**config.mk**
```make
export PLATFORM = asap7
export DESIGN_NAME = fp_fp2int_seq_flat
export DESIGN_NICKNAME = d
export VERILOG_FILES = /design/src/rtl/fp_fp2int_seq_pkg.sv /design/src/rtl/fp_fp2int_seq_if.sv /design/src/rtl/fp_fp16_classify.sv /design/src/rtl/fp_fp2int_seq.sv /design/src/flat_wrapper.sv
export SDC_FILE = /design/constraint.sdc
export NUM_CORES = 1
export LEC_CHECK = 0
export ABC_AREA = 1
export BUFFER_PORTS_ARGS = -buffer_cell BUFx2_ASAP7_75t_R
export CORE_MARGIN = 1
export CORE_UTILIZATION = 65
export CORNER = WC
export CTS_BUF_LIST = BUFx4_ASAP7_75t_R BUFx8_ASAP7_75t_R BUFx16f_ASAP7_75t_R
export DETAILED_ROUTE_END_ITERATION = 16
export PLACE_DENSITY_LB_ADDON = 0.08
export SKIP_CTS_REPAIR_TIMING = 1
export SLEW_MARGIN = 20
export SYNTH_ARGS = -nofsm -noshare
export SYNTH_HDL_FRONTEND = slang
export SYNTH_SLANG_ARGS = --single-unit
export TNS_END_PERCENT = 50
```
**constraint.sdc**
```tcl
# times in ps, capacitances in fF
create_clock -name clk -period 1130 [get_ports clk]
set_clock_uncertainty 10 [all_clocks]
set_input_delay 113 -clock clk [delete_from_list [all_inputs] [get_ports clk]]
set_output_delay 113 -clock clk [all_outputs]
set_load 3 [all_outputs]
```
**src/rtl/fp_fp2int_seq_pkg.sv**
```systemverilog
// Shared FP16 field layout, constants and state/flag types for the
// binary16 to unsigned 16-bit integer converter.
package fp_fp2int_seq_pkg;

  localparam int FP16_W      = 16;
  localparam int EXP_W       = 5;
  localparam int MANT_W      = 10;
  localparam int INT_W       = 16;
  // Accumulator is Q16.10: 16 integer bits above the 10 mantissa bits.
  localparam int ACC_W       = INT_W + MANT_W;

  localparam logic [EXP_W-1:0] FP16_BIAS    = 5'd15;
  localparam logic [EXP_W-1:0] FP16_EXP_MAX = 5'd31;

  typedef enum logic [1:0] {
    IDLE,
    SHIFT,
    DONE
  } fp2int_state_t;

  typedef struct packed {
    logic inexact;
    logic ovf;
    logic neg;
    logic inv;
  } fp2int_flags_t;

endpackage

```
**src/rtl/fp_fp2int_seq_if.sv**
```systemverilog
// Valid/ready bundle between a producer of FP16 operands / consumer of
// integer results (master) and the converter (slave).
interface fp_fp2int_seq_if;
  import fp_fp2int_seq_pkg::*;

  logic              in_valid;
  logic              in_ready;
  logic [FP16_W-1:0] fp_num;
  logic              out_valid;
  logic              out_ready;
  logic [INT_W-1:0]  int_num;
  logic              flag_inexact;
  logic              flag_ovf;
  logic              flag_neg;
  logic              flag_inv;

  modport master (
    output in_valid, fp_num, out_ready,
    input  in_ready, out_valid, int_num,
    input  flag_inexact, flag_ovf, flag_neg, flag_inv
  );

  modport slave (
    input  in_valid, fp_num, out_ready,
    output in_ready, out_valid, int_num,
    output flag_inexact, flag_ovf, flag_neg, flag_inv
  );

endinterface

```
**src/rtl/fp_fp16_classify.sv**
```systemverilog
// Combinational FP16 operand classification and shift-count extraction.
// is_small covers normal values below 1.0 (exponent 1..14); zero and
// subnormals are reported separately through is_zero / is_sub.
module fp_fp16_classify
  import fp_fp2int_seq_pkg::*;
(
  input  logic [FP16_W-1:0] fp_num,
  output logic              is_zero,
  output logic              is_sub,
  output logic              is_inf,
  output logic              is_nan,
  output logic              is_neg,
  output logic              is_small,
  output logic [EXP_W-1:0]  cnt
);

  logic [EXP_W-1:0]  exp_f;
  logic [MANT_W-1:0] mant;

  assign exp_f    = fp_num[FP16_W-2 -: EXP_W];
  assign mant     = fp_num[MANT_W-1:0];

  assign is_zero  = (exp_f == '0) && (mant == '0);
  assign is_sub   = (exp_f == '0) && (mant != '0);
  assign is_inf   = (exp_f == FP16_EXP_MAX) && (mant == '0);
  assign is_nan   = (exp_f == FP16_EXP_MAX) && (mant != '0);
  assign is_neg   = fp_num[FP16_W-1];
  assign is_small = (exp_f != '0) && (exp_f < FP16_BIAS);
  // Left-shift distance for values >= 1.0; zero for everything else.
  assign cnt      = ((exp_f >= FP16_BIAS) && (exp_f != FP16_EXP_MAX)) ?
                    (exp_f - FP16_BIAS) : '0;

endmodule

```
**src/rtl/fp_fp2int_seq.sv**
```systemverilog
// Iterative FP16 -> unsigned 16-bit integer converter (truncate toward zero).
// A Q16.10 accumulator holding 1.mant is shifted left at most SHIFT_STEP
// places per cycle until the unbiased exponent is used up.
// Specials are resolved at load time and skip the accumulator.
module fp_fp2int_seq
  import fp_fp2int_seq_pkg::*;
#(
  parameter int SHIFT_STEP = 4
) (
  input  logic            clk,
  input  logic            reset,
  fp_fp2int_seq_if.slave  bus
);

  localparam logic [EXP_W-1:0] STEP = EXP_W'(SHIFT_STEP);

  fp2int_state_t    state_q, state_d;
  logic [ACC_W-1:0] acc_q;
  logic [EXP_W-1:0] cnt_q;
  logic             bypass_q;
  logic [INT_W-1:0] int_q;
  fp2int_flags_t    flags_q;
  logic             out_valid_q;

  logic             is_zero, is_sub, is_inf, is_nan, is_neg, is_small;
  logic [EXP_W-1:0] cls_cnt;
  logic [INT_W-1:0] pre_int;
  fp2int_flags_t    pre_flags;
  logic             pre_bypass;
  logic             accept, handshake;
  logic [EXP_W-1:0] step;

  fp_fp16_classify u_classify (
    .fp_num   (bus.fp_num),
    .is_zero  (is_zero),
    .is_sub   (is_sub),
    .is_inf   (is_inf),
    .is_nan   (is_nan),
    .is_neg   (is_neg),
    .is_small (is_small),
    .cnt      (cls_cnt)
  );

  assign accept    = bus.in_valid && (state_q == IDLE);
  assign handshake = out_valid_q && bus.out_ready;
  assign step      = (cnt_q > STEP) ? STEP : cnt_q;

  // Preset result for special operands; NaN outranks sign, -0 raises nothing.
  always_comb begin
    pre_int    = '0;
    pre_flags  = '0;
    pre_bypass = 1'b1;
    if (is_nan) begin
      pre_flags.inv = 1'b1;
    end else if (is_neg && !is_zero) begin
      pre_flags.neg = 1'b1;
    end else if (is_inf) begin
      pre_int       = '1;
      pre_flags.ovf = 1'b1;
    end else if (is_sub || is_small) begin
      pre_flags.inexact = 1'b1;
    end else if (!is_zero) begin
      pre_bypass = 1'b0;
    end
  end

  // State register.
  always_ff @(posedge clk) begin
    if (reset) state_q <= IDLE;
    else       state_q <= state_d;
  end

  // Next-state logic.
  always_comb begin
    state_d = state_q;
    case (state_q)
      IDLE:    if (accept)          state_d = SHIFT;
      SHIFT:   if (cnt_q == '0)     state_d = DONE;
      DONE:    if (handshake)       state_d = IDLE;
      default:                      state_d = IDLE;
    endcase
  end

  // Accumulator/count load and shift, result capture on leaving SHIFT.
  always_ff @(posedge clk) begin
    if (reset) begin
      acc_q    <= '0;
      cnt_q    <= '0;
      bypass_q <= 1'b0;
      int_q    <= '0;
      flags_q  <= '0;
    end else if (state_q == IDLE && accept) begin
      acc_q    <= {{(ACC_W-MANT_W-1){1'b0}}, 1'b1, bus.fp_num[MANT_W-1:0]};
      cnt_q    <= pre_bypass ? '0 : cls_cnt;
      bypass_q <= pre_bypass;
      int_q    <= pre_int;
      flags_q  <= pre_flags;
    end else if (state_q == SHIFT) begin
      if (cnt_q != '0) begin
        acc_q <= acc_q << step;
        cnt_q <= cnt_q - step;
      end else if (!bypass_q) begin
        int_q           <= acc_q[ACC_W-1:MANT_W];
        flags_q.inexact <= |acc_q[MANT_W-1:0];
      end
    end
  end

  // Result becomes visible one cycle into DONE and drops after the handshake.
  always_ff @(posedge clk) begin
    if (reset) out_valid_q <= 1'b0;
    else       out_valid_q <= (state_q == DONE) && !handshake;
  end

  assign bus.in_ready     = (state_q == IDLE);
  assign bus.out_valid    = out_valid_q;
  assign bus.int_num      = int_q;
  assign bus.flag_inexact = flags_q.inexact;
  assign bus.flag_ovf     = flags_q.ovf;
  assign bus.flag_neg     = flags_q.neg;
  assign bus.flag_inv     = flags_q.inv;

endmodule

```
**src/flat_wrapper.sv**
```systemverilog
// flat-port wrapper written by rule: the top's interface ports become plain ports
module fp_fp2int_seq_flat import fp_fp2int_seq_pkg::*;
#(
  parameter int SHIFT_STEP = 4
)
  (clk, reset, bus_in_valid, bus_fp_num, bus_out_ready, bus_in_ready, bus_out_valid, bus_int_num, bus_flag_inexact, bus_flag_ovf, bus_flag_neg, bus_flag_inv);
  fp_fp2int_seq_if bus_i ();
  input  logic clk;
  input  logic reset;
  input wire logic [$bits(bus_i.in_valid)-1:0] bus_in_valid;
  input wire logic [$bits(bus_i.fp_num)-1:0] bus_fp_num;
  input wire logic [$bits(bus_i.out_ready)-1:0] bus_out_ready;
  output wire logic [$bits(bus_i.in_ready)-1:0] bus_in_ready;
  output wire logic [$bits(bus_i.out_valid)-1:0] bus_out_valid;
  output wire logic [$bits(bus_i.int_num)-1:0] bus_int_num;
  output wire logic [$bits(bus_i.flag_inexact)-1:0] bus_flag_inexact;
  output wire logic [$bits(bus_i.flag_ovf)-1:0] bus_flag_ovf;
  output wire logic [$bits(bus_i.flag_neg)-1:0] bus_flag_neg;
  output wire logic [$bits(bus_i.flag_inv)-1:0] bus_flag_inv;
  assign bus_i.in_valid = bus_in_valid;
  assign bus_i.fp_num = bus_fp_num;
  assign bus_i.out_ready = bus_out_ready;
  assign bus_in_ready = bus_i.in_ready;
  assign bus_out_valid = bus_i.out_valid;
  assign bus_int_num = bus_i.int_num;
  assign bus_flag_inexact = bus_i.flag_inexact;
  assign bus_flag_ovf = bus_i.flag_ovf;
  assign bus_flag_neg = bus_i.flag_neg;
  assign bus_flag_inv = bus_i.flag_inv;
  fp_fp2int_seq #(.SHIFT_STEP(SHIFT_STEP)) u_core (.clk(clk), .reset(reset), .bus(bus_i));
endmodule
```
==> flow_summary.toml, run 1 <==
[critical_path]
path_max_fanout = 21
cp_data_arrival_time_ps = 721
cp_top_family = "simple AND/OR/NAND/NOR gates"
crit_type = "flop to flop"
r2r_cells = 7
worstPathRequired_ps = 1206
slowest_stage = "DFFHQNx1"
critPathLaunchType = "flop"
path_depth = 7
crit_top_cell = "AOI21x1"
max_stage_delay_ps = 118
timing.critical_path.buf_inv = 1
crit_chain = "NAND3x2 > NOR2x2 > AOI21x1 > BUFx2 > AND2x2 > OA21x2 > AOI21x1"
worstSetupEndpointType = "flop"

[global_route]
first_global_vias = 3817
overflow = 0
grt_first_pass_wirelength_um = 1810
grt_max_degree = 35
grt_usage = 0.1099

[cells_and_area]
synthToLayoutAreaGrowth_pct = 7.421
instances_no_fill = 559
nFillCells = 478
drive_above_1_share = 0.2179
fin_nets = 510
multi_input_comb_area_um2 = 35.41
register_area_um2 = 16.04
final_util = 0.7129
num_antenna_cells = 0

[detailed_routing]
route.vias.total = 4016
wl_m3_um = 579
routed_via_density = 7.184
drt_wl_total_um = 1078
wl_m4_um = 79
drc = 0
antenna_left = 0
wl_m2_um = 397
wl_per_cell_um = 1.928
drtIter0Drc = 122
drt-pass1-iter-count = 3

[logic_synthesis]
avgSynthCellArea_um2 = 0.1212
syn-cell-area_um2 = 56.59
synth_nets = 487
yosysSeqAreaShare = 0.2834
yosysTopAreaCell = "DFFHQNx1"
synth.area.top_cells = "DFFHQNx1, AOI21x1, OAI21x1"
synth-seq-cells = 55
synth_common_cells = "AOI21x1, OAI21x1, DFFHQNx1, INVx1, AO21x1"
synth_top_area_frac = 0.2834
syn_inst = 467
synthFlopType = "DFFHQNx1"
synthArstFlopShare = 0
yosysWarnings = 1
yosysUniqueCellTypes = 31
yosysMostFrequentCell = "AOI21x1"

[die]
coreArea_um2 = 85.26
start_util = 0.6636
die_h_um = 11.33
die_area_um2 = 128.4
die_w_um = 11.33
num_rows = 34
ioPinCount = 42

[clocking]
clock_latency_ps = 89
cts_htree_levels = 2
cts_buffer_depth = 2
numCtsBuffers = 5
cts_num_sinks = 55
clk_pin_slew_ps = 50
tritoncts = "done"
clockRootBuffer = "BUFx4"

[placement]
finalWeightedCongestion = 0.5629
pre_cts_slack_ps = 494.5
io_buffers = 41
dpl.hpwl_um = 802
dp.cells = 551

[timing]
min_period_ps = 644.7
rsz0062_at_grt = "no"
fmax_mhz = 1551
max_slew_margin = 0.2046
worst_pin_slew_ps = 254.5
fin_crit_sh = 0.5706
hold_viol_final = 0
slew_viol_final = 0
finalWorstSetupSlack_ps = 485.3
setup_tns_ps = 0
setup_violations = 0

[worst_hold_path]
hold_path_depth = 3
min_path_type = "input port to flop"

[flow_run]
drv_cap = 0

[status]
status = "complete, no violations"

[power_and_ir_drop]
peakVddDrop_v = 0.0009110
total_power_mw = 0.1189
power.density_nw_per_um2 = 1956
cellLeakagePower_nw = 699.9
## cell usage in the layout, fill, tap and decap left out, types with 9 or more instances in the layout
master / Yosys / final
AO21x1: 44 / 44
AOI21x1: 74 / 74
BUFx2: 16 / 46
DFFHQNx1: 55 / 55
INVx1: 50 / 49
NAND2x1: 41 / 41
NOR2x1: 31 / 31
NOR3x1: 9 / 9
OA21x2: 23 / 23
OAI21x1: 59 / 59
## kinds of logic after synthesis
group | Yosys count | share of synthesized area
AO/OA/AOI/OAI | 210 | 0.4105
buffers and inverters | 83 | 0.09070
AND/OR/NAND/NOR | 117 | 0.2097
flip-flops | 55 | 0.2834
XOR/XNOR | 2 | 0.005669
## tightest hold or removal path, cell delays in order
cell     delay (ps)
BUFx2            27
AOI21x1          18
AOI21x1          14
## cell type report
type	instances	share of cell area
Multi-Input combinational cell	329	0.5826
Sequential cell	55	0.2639
Timing Repair Buffer	48	0.05949
Inverter	51	0.03718
Tap cell	68	0.03262
Clock buffer	6	0.01367
Clock inverter	2	0.01055
## power breakdown
group          switching [mW]  internal [mW]  leakage, nW
combinational          0.0220         0.0140          534
sequential            0.00312         0.0503          146
clock                  0.0166         0.0121         19.1
total                  0.0418         0.0765          700
## path summary, 6_finish.rpt
kind / startpoint / slack [ps] / endpoint
min: bus_fp_num[3] / 46 / u_core.acc_q[3]
min reg2reg: u_core.bypass_q / 83 / u_core.bypass_q
max reg2reg: u_core.cnt_q[3] / 485 / u_core.acc_q[10]
max: u_core.cnt_q[3] / 485 / u_core.acc_q[10]
## routing by layer
layer  track usage  part of all wire  vias up
M4         0.02184             0.073       28
M7               0                 0        -
M5         0.02232             0.020        0
M6               0                 0        0
M3          0.2392              0.54      207
M2          0.2458              0.37     2169
M1               -                 -     1612
## through the flow
stage               hold WS [ps]  instance area, um^2
finish                     46.25                60.78
global route               45.55                60.78
CTS                        46.81                60.78
detailed placement         82.56                59.31
global placement           80.51                59.05
floorplan                  77.19                56.59
## sequential cells by signal, summed over array words and instances, names as in the netlist
signal / count
u_core.bus.out_valid: 1
u_core.bus.flag_neg: 1
u_core.bus.flag_inexact: 1
u_core.cnt_q: 5
u_core.bus.int_num: 16
u_core.bus.flag_ovf: 1
u_core.acc_q: 26
u_core.state_q: 2
u_core.bus.flag_inv: 1
u_core.bypass_q: 1
No activity file was read; power rests on OpenSTA's default activity.
==> run 2, diff against run 1 <==
CORE_UTILIZATION = 54   (was 65)
clock period = 555 ps   (was 1130 ps; I/O delays follow)
==> run 2 against run 1 <==
  * Flip-flop and latch count unchanged
  * Clock-buffer cell count unchanged
  * Fmax grew 34%
  * Critical path type unchanged
  * Critical path depth unchanged
  * Via count about the same
  * Largest power group unchanged
  * Hold slack lost 42 ps
  * Die area rose by 17%
  * Register-to-register slack worse by 410 ps
  * Power increased by 98%
  * Non-clock buffer count rose by 8
  * Design area rose by 0.62%
  * First-iteration DRC count down 51%
==> flow_summary.toml, run 2 (synthesis gave the netlist of run 1 again) <==
[critical_path]
worstPathRequired_ps = 633
cp_top_family = "simple AND/OR/NAND/NOR gates"
crit_chain = "NAND3x2 > NOR2x2 > AOI21x1 > BUFx3 > AND2x2 > OA21x2 > AOI21x1"
path_max_fanout = 15
worstSetupEndpointType = "flop"
cp_data_arrival_time_ps = 559
slowest_stage = "DFFHQNx1"
r2r_cells = 7
path_depth = 7
timing.critical_path.buf_inv = 1
critPathLaunchType = "flop"
crit_type = "flop to flop"
crit_top_cell = "AOI21x1"
max_stage_delay_ps = 117

[die]
coreArea_um2 = 102.0
die_area_um2 = 149.7
ioPinCount = 42
num_rows = 37
die_w_um = 12.24
die_h_um = 12.24
start_util = 0.5550

[timing]
min_period_ps = 481.3
fin_crit_sh = 0.8673
fin_hold_ws_ps = 4.065
hold_viol_final = 0
setup_violations = 0
max_slew_margin = 0.3446
setup_tns_ps = 0
slew_viol_final = 0
fmax_mhz = 2078
worst_pin_slew_ps = 209.7
finalWorstSetupSlack_ps = 73.66
rsz0062_at_grt = "no"

[cells_and_area]
largest-register = "u_core.acc_q"
final_common_cell = "AOI21x1"
instances_no_fill = 573
largest_reg_flops = 26
fin_nets = 518
design_area_um2 = 61.16
num_antenna_cells = 0
final_cell_mix = "AOI21x1, OAI21x1, DFFHQNx1, BUFx2, INVx1"
final_util = 0.5999
synthToLayoutAreaGrowth_pct = 8.091
drive_above_1_share = 0.2305

[power_and_ir_drop]
p_seq_frac = 0.460
total_power_mw = 0.2356
power.share.combinational = 0.317
swShare = 0.3547
power.density_nw_per_um2 = 3852
p_clk_frac = 0.223
p_int_mw = 0.1513
peakVddDrop_v = 0.001745
cellLeakagePower_nw = 703.0
p_sw_mw = 0.08357

[clocking]
clk_pin_slew_ps = 49
cts_buffer_depth = 2
tritoncts = "done"
numCtsBuffers = 5
cts_num_sinks = 55
clock_latency_ps = 88
clockRootBuffer = "BUFx4"
cts_htree_levels = 2

[detailed_routing]
drt_wl_total_um = 1081
antenna_left = 0
wl_m4_um = 68
wl_m3_um = 564
wl_per_cell_um = 1.887
drt-pass1-iter-count = 2
routed_via_density = 7.002
drc = 0
route.vias.total = 4012
wl_m2_um = 426
drtIter0Drc = 60

[global_route]
grt_first_pass_wirelength_um = 1809
first_global_vias = 3834
grt_usage = 0.09181
grt_max_degree = 35
overflow = 0

[placement]
dpl.hpwl_um = 827.7
io_buffers = 41
place_area_um2 = 59.88
finalWeightedCongestion = 0.5253
dp.cells = 563
pre_cts_slack_ps = 75.67

[flow_run]
drv_cap = 0

[worst_hold_path]
hold_path_depth = 5
min_path_type = "input port to flop"

[status]
status = "complete, no violations"
[run 2: final timing paths]
kind	startpoint	to	slack, ps
setup / recovery	u_core.cnt_q[3]	u_core.acc_q[10]	74
hold / removal	bus_fp_num[4]	u_core.acc_q[4]	4
setup reg to reg	u_core.cnt_q[3]	u_core.acc_q[10]	74
hold reg to reg	u_core.bypass_q	u_core.bypass_q	80
[run 2: layout make-up]
type	instances	area, um^2
well taps	74	2.158
fillers	568	40.79
repair buffers	56	4.155
multi-input cells	329	35.41
clock inverters	2	0.4520
inverters	51	2.260
clock buffers	6	0.6853
flip-flops and latches	55	16.04
[run 2: layer usage]
layer	global-route usage	up-vias	part of all wire
M7	0	-	0
M6	0	0	0
M5	0.01935	0	0.020
M4	0.02112	24	0.063
M3	0.1911	171	0.52
M2	0.2125	2189	0.39
M1	-	1628	-
[run 2: worst register-to-register path, stage delays in order (launching register included)]
cell	delay, ps
DFFHQNx1	117
NAND3x2	63
NOR2x2	57
AOI21x1	61
BUFx3	79
AND2x2	48
OA21x2	32
AOI21x1	13
[run 2: power groups by stage]
stage	Clock [mW]	Sequential (mW)	Combinational, mW
3_3_place_gp	0	0.113	0.0745
3_5_place_dp	0	0.113	0.0747
2_1_floorplan	0	0.112	0.0640
6_report	0.0525	0.108	0.0746
5_1_grt	0.0558	0.109	0.0786
4_1_cts	0.0530	0.108	0.0749
